### src/rtl/alu_dword_sequencer_if.sv
// Request, response and shared-ALU signal bundle for alu_dword_sequencer.
// The sequencer takes the slave modport; requesters, consumer and the ALU together form the master side.
interface alu_dword_sequencer_if #(
  parameter int HALF_W = 32
);
  logic [1:0]          req_valid;
  logic [1:0]          req_ready;
  logic [1:0]          req_op0;
  logic [1:0]          req_op1;
  logic [2*HALF_W-1:0] req_a0;
  logic [2*HALF_W-1:0] req_b0;
  logic [2*HALF_W-1:0] req_a1;
  logic [2*HALF_W-1:0] req_b1;

  logic                rsp_valid;
  logic                rsp_ready;
  logic                rsp_id;
  logic [2*HALF_W-1:0] rsp_data;
  logic [3:0]          rsp_flags;

  logic [HALF_W-1:0]   alu_a;
  logic [HALF_W-1:0]   alu_b;
  logic [3:0]          alu_op;
  logic                alu_ci;
  logic [HALF_W-1:0]   alu_out;
  logic [3:0]          alu_flags;

  modport slave (
    input  req_valid, req_op0, req_op1, req_a0, req_b0, req_a1, req_b1,
    input  rsp_ready, alu_out, alu_flags,
    output req_ready, rsp_valid, rsp_id, rsp_data, rsp_flags,
    output alu_a, alu_b, alu_op, alu_ci
  );

  modport master (
    output req_valid, req_op0, req_op1, req_a0, req_b0, req_a1, req_b1,
    output rsp_ready, alu_out, alu_flags,
    input  req_ready, rsp_valid, rsp_id, rsp_data, rsp_flags,
    input  alu_a, alu_b, alu_op, alu_ci
  );
endinterface

### src/rtl/alu_dword_sequencer.sv
// Runs 64-bit ADD/SUB/AND/XOR on a shared 32-bit ALU: low half first, then high half with carry/borrow chained.
// Define ALU_SEQ_ROUND_ROBIN_EN for round-robin arbitration; otherwise requester 0 has fixed priority.
module alu_dword_sequencer #(
  parameter int HALF_W = 32
) (
  input logic                  clk,
  input logic                  rst_n,
  alu_dword_sequencer_if.slave bus
);
  localparam int DW = 2 * HALF_W;

  typedef enum logic [1:0] {S_IDLE, S_LO, S_HI, S_RSP} state_e;
  typedef enum logic [1:0] {OP_ADD, OP_SUB, OP_AND, OP_XOR} op_e;

  // Opcode bit 0 selects the carry-chained form for the high half of ADD/SUB.
  function automatic logic [3:0] alu_opcode(input op_e op, input logic hi_half);
    case (op)
      OP_ADD:  alu_opcode = {3'b000, hi_half};
      OP_SUB:  alu_opcode = {3'b001, hi_half};
      OP_AND:  alu_opcode = 4'b0111;
      default: alu_opcode = 4'b0110;
    endcase
  endfunction

  state_e            state_q, state_d;
  op_e               op_q, op_d;
  logic [DW-1:0]     a_q, a_d, b_q, b_d;
  logic              id_q, id_d;
  logic [HALF_W-1:0] res_lo_q, res_lo_d, res_hi_q, res_hi_d;
  logic              carry_q, carry_d;
  logic              zlo_q, zlo_d;
  logic [3:0]        flags_q, flags_d;

  logic       grant;
  logic [1:0] ready;
  logic       accept;
  logic       arith;

`ifdef ALU_SEQ_ROUND_ROBIN_EN
  logic ptr_q, ptr_d;

  assign grant = (&bus.req_valid) ? ptr_q : bus.req_valid[1];
  // Point at the requester that did not just win.
  assign ptr_d = accept ? ~grant : ptr_q;

  always_ff @(posedge clk or negedge rst_n) begin
    if (!rst_n) ptr_q <= 1'b0;
    else        ptr_q <= ptr_d;
  end
`else
  assign grant = ~bus.req_valid[0];
`endif

  // Ready is held low during reset so nothing can be accepted while the state is forced.
  assign ready  = (rst_n && state_q == S_IDLE && |bus.req_valid) ? (grant ? 2'b10 : 2'b01) : 2'b00;
  assign accept = |(bus.req_valid & ready);
  assign arith  = (op_q == OP_ADD) || (op_q == OP_SUB);

  assign bus.req_ready = ready;
  assign bus.rsp_valid = (state_q == S_RSP);
  assign bus.rsp_id    = id_q;
  assign bus.rsp_data  = {res_hi_q, res_lo_q};
  assign bus.rsp_flags = flags_q;

  always_comb begin
    // NOTE: every signal gets a default before the case so no path infers a latch.
    state_d    = state_q;
    op_d       = op_q;
    a_d        = a_q;
    b_d        = b_q;
    id_d       = id_q;
    res_lo_d   = res_lo_q;
    res_hi_d   = res_hi_q;
    carry_d    = carry_q;
    zlo_d      = zlo_q;
    flags_d    = flags_q;
    bus.alu_a  = '0;
    bus.alu_b  = '0;
    bus.alu_op = 4'b0000;
    bus.alu_ci = 1'b0;

    case (state_q)
      S_IDLE: begin
        if (accept) begin
          id_d    = grant;
          op_d    = op_e'(grant ? bus.req_op1 : bus.req_op0);
          a_d     = grant ? bus.req_a1 : bus.req_a0;
          b_d     = grant ? bus.req_b1 : bus.req_b0;
          state_d = S_LO;
        end
      end
      S_LO: begin
        bus.alu_a  = a_q[HALF_W-1:0];
        bus.alu_b  = b_q[HALF_W-1:0];
        bus.alu_op = alu_opcode(op_q, 1'b0);
        res_lo_d   = bus.alu_out;
        carry_d    = bus.alu_flags[1];
        zlo_d      = bus.alu_flags[3];
        state_d    = S_HI;
      end
      S_HI: begin
        bus.alu_a  = a_q[DW-1:HALF_W];
        bus.alu_b  = b_q[DW-1:HALF_W];
        bus.alu_op = alu_opcode(op_q, 1'b1);
        bus.alu_ci = arith & carry_q;
        res_hi_d   = bus.alu_out;
        // Logic ops carry no meaningful C/V; Z must cover both halves.
        flags_d    = {zlo_q & bus.alu_flags[3], bus.alu_flags[2],
                      arith & bus.alu_flags[1], arith & bus.alu_flags[0]};
        state_d    = S_RSP;
      end
      S_RSP: begin
        if (bus.rsp_ready) state_d = S_IDLE;
      end
      default: state_d = S_IDLE;
    endcase
  end

  // NOTE: non-blocking assignments so every register samples the pre-edge values of the others.
  always_ff @(posedge clk or negedge rst_n) begin
    if (!rst_n) begin
      // NOTE: datapath registers are reset too, since rsp_data/rsp_flags must read zero out of reset.
      state_q  <= S_IDLE;
      op_q     <= OP_ADD;
      a_q      <= '0;
      b_q      <= '0;
      id_q     <= 1'b0;
      res_lo_q <= '0;
      res_hi_q <= '0;
      carry_q  <= 1'b0;
      zlo_q    <= 1'b0;
      flags_q  <= '0;
    end else begin
      state_q  <= state_d;
      op_q     <= op_d;
      a_q      <= a_d;
      b_q      <= b_d;
      id_q     <= id_d;
      res_lo_q <= res_lo_d;
      res_hi_q <= res_hi_d;
      carry_q  <= carry_d;
      zlo_q    <= zlo_d;
      flags_q  <= flags_d;
    end
  end
endmodule

### src/flat_wrapper.sv
// flat-port wrapper written by rule: the top's interface ports become plain ports
module alu_dword_sequencer_flat 
#(
  parameter int HALF_W = 32
)
  (clk, rst_n, bus_req_valid, bus_req_op0, bus_req_op1, bus_req_a0, bus_req_b0, bus_req_a1, bus_req_b1, bus_rsp_ready, bus_alu_out, bus_alu_flags, bus_req_ready, bus_rsp_valid, bus_rsp_id, bus_rsp_data, bus_rsp_flags, bus_alu_a, bus_alu_b, bus_alu_op, bus_alu_ci);
  alu_dword_sequencer_if #(.HALF_W(HALF_W)) bus_i ();
  input logic clk;
  input logic rst_n;
  input wire logic [$bits(bus_i.req_valid)-1:0] bus_req_valid;
  input wire logic [$bits(bus_i.req_op0)-1:0] bus_req_op0;
  input wire logic [$bits(bus_i.req_op1)-1:0] bus_req_op1;
  input wire logic [$bits(bus_i.req_a0)-1:0] bus_req_a0;
  input wire logic [$bits(bus_i.req_b0)-1:0] bus_req_b0;
  input wire logic [$bits(bus_i.req_a1)-1:0] bus_req_a1;
  input wire logic [$bits(bus_i.req_b1)-1:0] bus_req_b1;
  input wire logic [$bits(bus_i.rsp_ready)-1:0] bus_rsp_ready;
  input wire logic [$bits(bus_i.alu_out)-1:0] bus_alu_out;
  input wire logic [$bits(bus_i.alu_flags)-1:0] bus_alu_flags;
  output wire logic [$bits(bus_i.req_ready)-1:0] bus_req_ready;
  output wire logic [$bits(bus_i.rsp_valid)-1:0] bus_rsp_valid;
  output wire logic [$bits(bus_i.rsp_id)-1:0] bus_rsp_id;
  output wire logic [$bits(bus_i.rsp_data)-1:0] bus_rsp_data;
  output wire logic [$bits(bus_i.rsp_flags)-1:0] bus_rsp_flags;
  output wire logic [$bits(bus_i.alu_a)-1:0] bus_alu_a;
  output wire logic [$bits(bus_i.alu_b)-1:0] bus_alu_b;
  output wire logic [$bits(bus_i.alu_op)-1:0] bus_alu_op;
  output wire logic [$bits(bus_i.alu_ci)-1:0] bus_alu_ci;
  assign bus_i.req_valid = bus_req_valid;
  assign bus_i.req_op0 = bus_req_op0;
  assign bus_i.req_op1 = bus_req_op1;
  assign bus_i.req_a0 = bus_req_a0;
  assign bus_i.req_b0 = bus_req_b0;
  assign bus_i.req_a1 = bus_req_a1;
  assign bus_i.req_b1 = bus_req_b1;
  assign bus_i.rsp_ready = bus_rsp_ready;
  assign bus_i.alu_out = bus_alu_out;
  assign bus_i.alu_flags = bus_alu_flags;
  assign bus_req_ready = bus_i.req_ready;
  assign bus_rsp_valid = bus_i.rsp_valid;
  assign bus_rsp_id = bus_i.rsp_id;
  assign bus_rsp_data = bus_i.rsp_data;
  assign bus_rsp_flags = bus_i.rsp_flags;
  assign bus_alu_a = bus_i.alu_a;
  assign bus_alu_b = bus_i.alu_b;
  assign bus_alu_op = bus_i.alu_op;
  assign bus_alu_ci = bus_i.alu_ci;
  alu_dword_sequencer #(.HALF_W(HALF_W)) u_core (.clk(clk), .rst_n(rst_n), .bus(bus_i));
endmodule
### config.mk
export PLATFORM = ihp-sg13g2
export DESIGN_NAME = alu_dword_sequencer_flat
export DESIGN_NICKNAME = d
export VERILOG_FILES = /design/src/rtl/alu_dword_sequencer_if.sv /design/src/rtl/alu_dword_sequencer.sv /design/src/flat_wrapper.sv
export SDC_FILE = /design/constraint.sdc
export NUM_CORES = 1
export LEC_CHECK = 0
export BUFFER_PORTS_ARGS = -buffer_cell sg13g2_buf_2
export CAP_MARGIN = 20
export CORE_MARGIN = 20
export CORE_UTILIZATION = 30
export DETAILED_ROUTE_END_ITERATION = 8
export PLACE_DENSITY = 0.61
export SLEW_MARGIN = 10
export SYNTH_ARGS = -nofsm -noshare
export SYNTH_HDL_FRONTEND = slang
export SYNTH_SLANG_ARGS = --single-unit
### constraint.sdc
create_clock -name clk -period 0.99 [get_ports clk]
set_clock_uncertainty 0.1 [all_clocks]
set_input_delay 0.099 -clock clk [delete_from_list [all_inputs] [get_ports clk]]
set_output_delay 0.099 -clock clk [all_outputs]
set_load 0.005 [all_outputs]
==> results.txt, run 1 <==
----------------------------------------------------
[Die]
  Die Area ... slightly above 80000 µm²
  Core region area ... 59600 µm²
  Number of tapcells ... 0
  Starting Density ... a little under a third
  Die outline height ... 286 µm
  Horizontal extent of the die ... around 290 µm
  Number of core rows ... between 60 and 70
  Number of ports placed on the die boundary ... approximately 440

[Synth]
  Sequential-to-total area share from yosys stat ... between 50% and 60%
  Summed instance area of the synthesized netlist ... around 18000 µm²
  Number of warnings reported in the yosys synthesis log ... 1
  Post-Synthesis Net Count ... roughly 1100
  Number of synthesized register bits ... 203
  Average instance area after synthesis ... 24.2 µm²
  Number of distinct library cell variants in the gate-level netlist after synthesis ... 20
  Synth Instances ... between 700 and 800

[Routing]
  Count of nets left with antenna violations after detail routing ... 0
  Number of remaining DRC errors ... 0
  Metal2 layer wirelength in the final routing ... between 30 and 40 mm
  Routed WL per cell ... 35.1 µm
  Metal4 wirelength from detailed routing ... roughly 2.1 mm
  Average vias per placed instance ... approximately 5.7
  Total Wirelength ... ~58 mm
  Via total after detailed routing ... ~9300
  Sum of Metal3 wire segment lengths after detailed routing ... between 20 and 25 mm
  DR iter-0 viols ... between 400 and 500
  Total iterations of the first detailed-routing run ... 5

[CTS]
  Maximum root-to-sink buffer count ... 3
  Clock tree from TritonCTS ... done
  Clock-pin transition on the worst setup and hold timing paths ... about 30 ps
  Cell at the root of the clock tree ... sg13g2_buf_8
  Clock latency at the later pin of the worst-skew pair ... between 200 and 300 ps
  Sink count of the clock tree ... 203
  H-tree levels ... 2
  Total CTS buffers ... 31

[Timing]
  Relative max-transition margin ... about nine tenths
  Shortest clock period the worst path allows after layout ... approximately 1400 ps
  Min Hold Slack ... 14.4 ps
  Max-fanout violation count ... 0
  Max Transition Viols Final ... 0
  Worst Slack Setup Final ... -404 ps
  Max frequency ... ~700 MHz
  RSZ-0062 raised after global routing ... yes
  Hold Violations, Final ... 0
  Post-route fraction of the period consumed by the critical path ... 141%
  Least-Margin Pin Slew ... between 200 and 250 ps
  Total negative slack for setup checks ... -54010 ps
  Number of endpoints failing setup at the final stage ... 262

[Cells and area]
  Area growth from synthesis to final layout ... 72.0%
  Post-route cell area ... between 30000 and 40000 µm²
  Most frequent cells in the layout ... sg13g2_buf_2 (461), sg13g2_mux2_1 (327), sg13g2_dlygate4sd3_1 (288)
  Share of cells above drive strength 1 ... a little under two fifths
  Antenna cells ... 0
  NumNets Final ... slightly below 2000
  Commonest non-fill, non-tap cell in the layout ... sg13g2_buf_2
  Final design utilization ... between 50% and 60%

[Status]
  Run status ... complete, but fails checks
  Failing checks ... setup timing

[Global routing]
  Remaining global-route overflow ... 0
  Maximum number of pins on one net before global-route repair ... 9
  Global-route wire length before repair ... 78.8 mm
  Aggregate global-route resource usage ... under 10%
  Via count of the first global-routing pass ... around 9800
  Number of antenna violations at the first check in global routing ... 0

[Worst setup path]
  Startpoint of the most critical register-to-register path ... u_core.state_q[0]
  Critical path class ... reg2out
  Sort of element at the start of the critical path ... flop
  Worst EP required ... 790 ps
  Critical Path Sink Type ... output pin
  Arrival @ worst endpoint ... 1190 ps
  Worst Path Max Fanout ... 8
  Worst R2R Setup Slack ... -230 ps
  Reg-to-reg endpoint ... u_core.res_lo_q[7]
  R2R depth ... 8

[Worst hold path]
  Cell depth of the worst min-delay path ... 3
  Path category of the worst min-delay check ... in2reg
  Hold Path Sink ... u_core.a_q[56]
  Hold path startpoint ... bus_req_a1[56]

[Placed design]
  Placement-stage cell area ... roughly 23000 µm²
  RD Place Congestion ... approximately 0.59
  IO Port Bufs ... 440
  Post-placement setup slack ... -368 ps
  HPWL reported at the end of detailed placement ... 39.1 mm

[Power and ir drop]
  Lkg Pwr ... approximately 2200 nW
  PD cells ... around 1200 nW/µm²
  VDD IR-drop max ... about 24 mV

[Flow run]
  Number of max-cap violations ... 0

----------------------------------------------------
synth_stat cells:
master,instances,share of area [%]
sg13g2_buf_8,2,0.26
sg13g2_nand2b_1,5,0.25
sg13g2_buf_1,18,0.72
sg13g2_nand3_1,1,0.050
sg13g2_a21oi_1,4,0.20
sg13g2_nor2b_1,3,0.15
sg13g2_buf_16,11,2.7
sg13g2_nor2_1,3,0.12
sg13g2_nor3_1,1,0.050
sg13g2_tielo,1,0.040
sg13g2_and2_1,1,0.050
sg13g2_buf_2,13,0.65
sg13g2_mux2_1,327,33
sg13g2_dfrbpq_1,203,55
sg13g2_a22oi_1,65,3.9
sg13g2_inv_1,69,2.1
sg13g2_nor2_2,1,0.060
sg13g2_o21ai_1,6,0.30
sg13g2_buf_4,14,1.1
sg13g2_nand2_1,4,0.16
sequential cells by signal (all words and copies together), names as in the netlist:
name	count
u_core.a_q	64
u_core.bus.rsp_id	1
u_core.res_lo_q	32
u_core.state_q	2
u_core.b_q	64
u_core.bus.rsp_flags	4
u_core.res_hi_q	32
u_core.op_q	2
u_core.carry_q	1
u_core.zlo_q	1
critical path, cell delays in order, from the launching register on:
cell and delay, ps:
sg13g2_dfrbpq_2 190, sg13g2_buf_8 80, sg13g2_nor2b_2 140, sg13g2_buf_8 120
sg13g2_buf_16 90, sg13g2_buf_8 70, sg13g2_a22oi_1 70, sg13g2_inv_1 60
sg13g2_buf_2 90
routing by layer:
layer	up-vias	GRT usage [%]	share of wire, %
Metal1	4619	-	-
Metal2	4483	21.9	56
Metal5	-	0	0.087
Metal3	222	12.7	41
Metal4	2	0.464	3.6
report_power, final:
part           internal [mW]  switching, mW  total, mW
sequential              16.7           1.46       18.2
combinational           9.06           4.78       13.8
clock                   4.60           2.40       7.00
total                   30.4           8.65       39.0
final cells by class:
cell class / count / area (µm²)
tie: 1 / 7.26
fill: 2963 / 28200
multi-input combinational: 421 / 6950
timing repair buffer: 916 / 12600
clock buffer: 34 / 1430
sequential: 203 / 9950
inverter: 69 / 376
logic make-up after synthesis:
logic type | synth area share [%]
mux | 32.6
flops | 54.6
buf+inv | 7.54
compound gates | 4.37
simple gates | 0.886
other cells | 0.0398
worst max-delay path by stage:
| stage | endpoint | slack (ps) | startpoint | cells past startpoint |
|---|---|---|---|---|
| floorplan | u_core.a_q[26] | -80 | u_core.state_q[0] | 7 |
| global placement | u_core.a_q[61] | -360 | rst_n | 8 |
| detailed placement | u_core.a_q[58] | -370 | rst_n | 8 |
| CTS | bus_alu_b[29] | -420 | u_core.state_q[0] | 7 |
| global route | bus_alu_b[18] | -490 | u_core.state_q[0] | 8 |
| finish | bus_alu_b[16] | -400 | u_core.state_q[0] | 8 |
repair_timing:
action / 4_1_cts / 5_1_grt
hold endpoints to repair: 199 / 16
setup buffers: 28 / 16
gates resized for setup: 107 / 51
setup endpoints to repair: 276 / 285
cloned: 0 / 0
hold buffers: 271 / 17
pin swaps: 50 / 17
metrics by stage:
step	power (mW)	instances
4_1_cts	38.0	1620
2_1_floorplan	23.3	752
3_5_place_dp	28.8	1290
5_1_grt	40.6	1644
3_3_place_gp	28.7	1290
6_report	39.0	1644
Note: power is estimated with default switching activity, not from simulation.
==> run 2: changes to the inputs <==
Settings changed: PLACE_DENSITY 0.61 to 0.58.
==> results.txt, run 2 (synthesis results as in run 1) <==
----------------------------------------------------
[Placed design]
  HPWL reported at the end of detailed placement ... 40.1 mm (was 39.1 mm)
  RD Place Congestion ... 0.605 (was 0.588)
  Post-placement setup slack ... -362 ps (was -368 ps)
  IO Port Bufs ... 440 (unchanged)

[Worst setup path]
  Arrival @ worst endpoint ... 1190 ps (about the same)
  Delay of the slowest critical-path stage ... 200 ps (was 190 ps)
  Critical Path Sink Type ... output pin (unchanged)
  R2R depth ... 10 (was 8)
  Worst Path Max Fanout ... 8 (unchanged)
  Sort of element at the start of the critical path ... flop (unchanged)
  Critical-path cell list ... buf_8, nor2b_2, buf_8, buf_16, buf_16, a22oi_1, inv_1, buf_2 (was buf_8, nor2b_2, buf_8, buf_16, buf_8, a22oi_1, inv_1, buf_2)
  Startpoint of the most critical register-to-register path ... u_core.state_q[0] (unchanged)
  Reg-to-reg endpoint ... u_core.res_lo_q[10] (was u_core.res_lo_q[7])
  Slowest CP cell ... sg13g2_dfrbpq_2 (unchanged)
  Worst R2R Setup Slack ... -370 ps (was -230 ps)
  Worst EP required ... 790 ps (about the same)
  CP top delay family ... buffers and inverters (unchanged)
  CP bufs+invs ... 6 (unchanged)
  Critical path class ... reg2out (unchanged)

[Die]
  Horizontal extent of the die ... 286 µm (unchanged)
  Starting Density ... 30.6% (unchanged)
  Die outline height ... 286 µm (unchanged)
  Number of tapcells ... 0 (unchanged)
  Die Area ... 82000 µm² (unchanged)
  Core region area ... 59600 µm² (unchanged)
  Number of ports placed on the die boundary ... 442 (unchanged)
  Number of core rows ... 64 (unchanged)

[Routing]
  Total iterations of the first detailed-routing run ... 5 (unchanged)
  Number of remaining DRC errors ... 0 (unchanged)
  Count of nets left with antenna violations after detail routing ... 0 (unchanged)
  Via total after detailed routing ... 9284 (was 9326)
  Routed WL per cell ... 34.4 µm (was 35.1 µm)
  Average vias per placed instance ... 5.55 (was 5.67)
  Total Wirelength ... 57.7 mm (about the same)
  DR iter-0 viols ... 500 (was 488)

[Timing]
  RSZ-0062 raised after global routing ... yes (unchanged)
  Min Hold Slack ... 13.2 ps (was 14.4 ps)
  Max-fanout violation count ... 0 (unchanged)
  Least-Margin Pin Slew ... 226 ps (was 248 ps)
  Post-route fraction of the period consumed by the critical path ... 140% (was 141%)
  Hold Violations, Final ... 0 (unchanged)
  Max frequency ... 721 MHz (was 717 MHz)
  Shortest clock period the worst path allows after layout ... 1390 ps (about the same)
  Number of endpoints failing setup at the final stage ... 271 (was 262)
  Total negative slack for setup checks ... -75800 ps (was -54010 ps)
  Worst Slack Setup Final ... -397 ps (was -404 ps)
  Relative max-transition margin ... 91.0% (was 90.1%)
  Max Transition Viols Final ... 0 (unchanged)

[CTS]
  Sink count of the clock tree ... 203 (unchanged)
  Clock tree from TritonCTS ... done (unchanged)
  Cell at the root of the clock tree ... sg13g2_buf_8 (unchanged)
  Total CTS buffers ... 31 (unchanged)
  Clock latency at the later pin of the worst-skew pair ... 300 ps (was 290 ps)
  Maximum root-to-sink buffer count ... 3 (unchanged)
  H-tree levels ... 2 (unchanged)
  Clock-pin transition on the worst setup and hold timing paths ... 30 ps (about the same)

[Worst hold path]
  Path category of the worst min-delay check ... in2reg (unchanged)
  Hold path startpoint ... bus_req_a1[58] (was bus_req_a1[56])
  Cell depth of the worst min-delay path ... 3 (unchanged)
  Hold Path Sink ... u_core.a_q[58] (was u_core.a_q[56])

[Power and ir drop]
  Lkg Pwr ... 2130 nW (was 2170 nW)
  PD cells ... 1250 nW/µm² (about the same)
  VDD IR-drop max ... 18.3 mV (was 24.1 mV)

[Cells and area]
  Share of cells above drive strength 1 ... 37.9% (was 37.0%)
  Area growth from synthesis to final layout ... 75.9% (was 72.0%)
  # fillers ... 2955 (was 2963)
  Top Registers ... u_core.a_q (64), u_core.b_q (64) (unchanged)
  Multi-input gate area in the final layout ... 6950 µm² (about the same)
  Sequential Area ... 9950 µm² (unchanged)
  Most frequent cells in the layout ... sg13g2_buf_2 (462), sg13g2_mux2_1 (327), sg13g2_dlygate4sd3_1 (283) (was sg13g2_buf_2 (461), sg13g2_mux2_1 (327), sg13g2_dlygate4sd3_1 (288))
  NumNets Final ... 1974 (was 1944)
  Antenna cells ... 0 (unchanged)
  Commonest non-fill, non-tap cell in the layout ... sg13g2_buf_2 (unchanged)

[Flow run]
  Number of max-cap violations ... 0 (unchanged)

[Global routing]
  Maximum number of pins on one net before global-route repair ... 9 (unchanged)
  Remaining global-route overflow ... 0 (unchanged)
  Number of antenna violations at the first check in global routing ... 0 (unchanged)
  Via count of the first global-routing pass ... 10200 (was 9806)
  Aggregate global-route resource usage ... 8.81% (was 8.52%)
  Global-route wire length before repair ... 80.7 mm (was 78.8 mm)

[Status]
  Run status ... complete, but fails checks (unchanged)
  Failing checks ... setup timing (unchanged)

----------------------------------------------------
-- run 2: metrics by stage --
step | area (µm²) | std cells | util (%) | power, mW
CTS | 31100 | 1639 | 52.3 | 39.1
floorplan | 18200 | 752 | - | 23.3
global placement | 23600 | 1291 | 39.6 | 28.8
global route | 32000 | 1674 | 53.8 | 41.7
detailed placement | 23600 | 1293 | 39.6 | 28.9
finish | 32000 | 1674 | 53.8 | 40.0
-- run 2: layout make-up --
type | instances | area share [%]
repair buffers | 946 | 41.6
flip-flops and latches | 203 | 31.0
multi-input cells | 421 | 21.7
clock buffers | 34 | 4.47
inverters | 69 | 1.17
tie cells | 1 | 0.0226
-- run 2: power by group --
group	total, mW	internal, mW	switching [mW]
sequential	18.2	16.7	1.45
clock	7.04	4.60	2.44
combinational	14.8	9.93	4.89
total	40.0	31.3	8.78
-- run 2: per-layer routing --
metal | GRT usage, % | part of all wire, % | wire (µm)
Metal5 | 0 | 0 | 0
Metal4 | 0.580 | 3.8 | 2170
Metal3 | 13.6 | 43 | 24600
Metal2 | 22.0 | 54 | 30900
-- run 2: tightest hold or removal path, stage by stage --
cell           delay (ps)
sg13g2_buf_2           50
sg13g2_mux2_1         110
sg13g2_mux2_1          90
-- run 2: how the worst max path moves through the flow --
stage / start / endpoint / slack, ps / depth (start not counted)
2_1_floorplan: u_core.state_q[0] / u_core.a_q[26] / -80 / 7
3_3_place_gp: u_core.state_q[1] / bus_alu_a[0] / -220 / 8
3_5_place_dp: u_core.state_q[0] / bus_alu_a[11] / -360 / 8
4_1_cts: u_core.state_q[1] / bus_alu_a[2] / -430 / 8
5_1_grt: u_core.state_q[0] / bus_alu_b[4] / -490 / 8
6_report: u_core.state_q[0] / bus_alu_b[23] / -400 / 8
-- run 2: what timing repair did --
item                                    4_1_cts  5_1_grt
hold buffers                                274        9
gates resized for setup                     115       64
setup buffers                                38       30
endpoints found under the setup margin      269      272
pin swaps                                    46       45
hold endpoints to repair                    196        8
==> run 3: changes to the inputs <==
Settings changed: PLACE_DENSITY 0.58 to 0.56.
Clock period 0.99 ns to 1.3 ns, I/O delays scaled along.
==> results.txt, run 3 (synthesis results as in run 1) <==
----------------------------------------------------
[Status]
  Run status ... complete, but fails checks (unchanged)
  Failing checks ... setup timing (unchanged)

[CTS]
  Clock tree from TritonCTS ... done (unchanged)
  Clock latency at the later pin of the worst-skew pair ... 290 ps (was 300 ps)
  Total CTS buffers ... 31 (unchanged)
  H-tree levels ... 2 (unchanged)
  Sink count of the clock tree ... 203 (unchanged)
  Clock-pin transition on the worst setup and hold timing paths ... 30 ps (about the same)
  Cell at the root of the clock tree ... sg13g2_buf_8 (unchanged)
  Maximum root-to-sink buffer count ... 3 (unchanged)

[Die]
  Die Area ... 82000 µm² (unchanged)
  Die outline height ... 286 µm (unchanged)
  Number of core rows ... 64 (unchanged)
  Core region area ... 59600 µm² (unchanged)
  Number of ports placed on the die boundary ... 442 (unchanged)
  Horizontal extent of the die ... 286 µm (unchanged)
  Starting Density ... 30.6% (unchanged)
  Number of tapcells ... 0 (unchanged)

[Cells and area]
  Post-route cell area ... 28000 µm² (was 32000 µm²)
  Sequential Area ... 9950 µm² (unchanged)
  Area growth from synthesis to final layout ... 53.9% (was 75.9%)
  Commonest non-fill, non-tap cell in the layout ... sg13g2_buf_2 (unchanged)
  Multi-input gate area in the final layout ... 6940 µm² (was 6950 µm²)
  Antenna cells ... 0 (unchanged)
  Most frequent cells in the layout ... sg13g2_buf_2 (464), sg13g2_mux2_1 (327), sg13g2_dfrbpq_1 (201) (was sg13g2_buf_2 (462), sg13g2_mux2_1 (327), sg13g2_dlygate4sd3_1 (283))
  Final design utilization ... 47.1% (was 53.8%)
  Count of non-filler cells in the finished layout ... 1505 (was 1674)
  Share of cells above drive strength 1 ... 38.2% (was 37.9%)
  NumNets Final ... 1805 (was 1974)
  # fillers ... 3337 (was 2955)
  Top Registers ... u_core.a_q (64), u_core.b_q (64) (unchanged)

[Global routing]
  Global-route wire length before repair ... 70.5 mm (was 80.7 mm)
  Number of antenna violations at the first check in global routing ... 0 (unchanged)
  Aggregate global-route resource usage ... 7.59% (was 8.81%)
  Remaining global-route overflow ... 0 (unchanged)
  Via count of the first global-routing pass ... 9213 (was 10200)
  Maximum number of pins on one net before global-route repair ... 9 (unchanged)

[Timing]
  Number of endpoints failing setup at the final stage ... 63 (was 271)
  Max Transition Viols Final ... 0 (unchanged)
  Post-route fraction of the period consumed by the critical path ... 104%
  Max frequency ... 742 MHz
  Total negative slack for setup checks ... -1030 ps (was -75800 ps)
  Shortest clock period the worst path allows after layout ... approximately 1300 ps
  Worst Slack Setup Final ... -48.2 ps (was -397 ps)
  Least-Margin Pin Slew ... 234 ps (was 226 ps)
  RSZ-0062 raised after global routing ... yes (unchanged)
  Relative max-transition margin ... 90.7% (was 91.0%)
  Min Hold Slack ... 22.2 ps (was 13.2 ps)
  Max-fanout violation count ... 0 (unchanged)
  Hold Violations, Final ... 0 (unchanged)

[Routing]
  Total iterations of the first detailed-routing run ... 4 (was 5)
  Count of nets left with antenna violations after detail routing ... 0 (unchanged)
  Average vias per placed instance ... 5.41 (was 5.55)
  DR iter-0 viols ... 248 (was 500)
  Via total after detailed routing ... 8140 (was 9284)
  Metal2 layer wirelength in the final routing ... 26.5 mm (was 30.9 mm)
  Total Wirelength ... 49.3 mm (was 57.7 mm)
  Sum of Metal3 wire segment lengths after detailed routing ... 22.6 mm (was 24.6 mm)
  Routed WL per cell ... 32.8 µm (was 34.4 µm)
  Metal4 wirelength from detailed routing ... 259 µm (was 2.17 mm)
  Number of remaining DRC errors ... 0 (unchanged)

[Power and ir drop]
  PD cells ... 1000 nW/µm² (was 1250 nW/µm²)
  VDD IR-drop max ... 12.2 mV (was 18.3 mV)
  Lkg Pwr ... 2260 nW (was 2130 nW)
  Sum of internal, switching and leakage power ... 28.1 mW (was 40.0 mW)

[Worst setup path]
  Critical path launch point ... u_core.state_q[0] (unchanged)
  Critical path class ... reg2out (unchanged)
  Critical Path Sink Type ... output pin (unchanged)
  Startpoint of the most critical register-to-register path ... u_core.state_q[1] (was u_core.state_q[0])
  R2R depth ... 7 (was 10)
  Worst R2R Setup Slack ... 80 ps (was -370 ps)
  Arrival @ worst endpoint ... 1120 ps (was 1190 ps)
  Worst Path Max Fanout ... 8 (unchanged)
  Sort of element at the start of the critical path ... flop (unchanged)
  Reg-to-reg endpoint ... u_core.res_lo_q[11] (was u_core.res_lo_q[10])
  Critical Path Sink ... bus_alu_b[17] (was bus_alu_b[23])
  Worst EP required ... 1070 ps (was 790 ps)

[Placed design]
  Cell count after placement ... 1270 (was 1293)
  Placement-stage cell area ... 22700 µm² (was 23600 µm²)
  RD Place Congestion ... 0.604 (was 0.605)
  IO Port Bufs ... 440 (unchanged)
  Post-placement setup slack ... -1.59 ps (was -362 ps)
  HPWL reported at the end of detailed placement ... 39.2 mm (was 40.1 mm)

[Flow run]
  Number of max-cap violations ... 0 (unchanged)

[Worst hold path]
  Path category of the worst min-delay check ... in2reg (unchanged)
  Hold path startpoint ... bus_req_a0[62] (was bus_req_a1[58])

----------------------------------------------------
-- run 3: cell count changes in the layout (fill, tap and decap cells not counted), moves of 6 or more --
cell / before / now
sg13g2_dlygate4sd3_1: 283 / 183
sg13g2_buf_16: 80 / 41
sg13g2_buf_4: 6 / 12
sg13g2_buf_8: 71 / 44
sg13g2_buf_1: 78 / 67
-- run 3: how the worst min path moves through the flow --
stage,endpoint,slack (ps),depth (start not counted)
global route,u_core.a_q[7],1,3
floorplan,u_core.state_q[1],100,1
global placement,u_core.bus.rsp_flags[3],170,2
detailed placement,u_core.state_q[1],180,2
CTS,u_core.a_q[54],0.04,3
finish,u_core.a_q[62],20,3
-- run 3: timing repair --
action | in CTS | in global routing
hold endpoints to repair | 148 | 2
gates resized for setup | 69 | 31
pin swaps | 19 | 39
setup buffers | 14 | 4
hold buffers | 181 | 2
endpoints found under the setup margin | 68 | 124
-- run 3: report_power, final --
group	internal [mW]	total, mW	switching, mW
clock	3.50	5.34	1.83
combinational	5.72	8.96	3.24
sequential	12.7	13.8	1.08
-- run 3: critical path: stages (launching register included) --
cell and delay, ps:
sg13g2_dfrbpq_2 200, sg13g2_buf_8 80, sg13g2_nor2b_2 90, sg13g2_buf_8 150, sg13g2_buf_8 100, sg13g2_a22oi_1 80
sg13g2_inv_1 40, sg13g2_buf_2 90
-- run 3: metal layers --
metal / GRT usage (%) / share of wire [%] / vias to the layer above
Metal5: 0 / 0.014 / -
Metal4: 0 / 0.52 / 3
Metal3: 12.5 / 46 / 51
Metal2: 18.4 / 54 / 3749
Metal1: - / - / 4337
-- run 3: area by class of cell --
| type | instances | area share (%) |
|---|---|---|
| flip-flops and latches | 203 | 35.5 |
| repair buffers | 777 | 33.3 |
| multi-input cells | 421 | 24.8 |
| clock buffers | 34 | 5.11 |
| inverters | 69 | 1.35 |
| tie cells | 1 | 0.0259 |
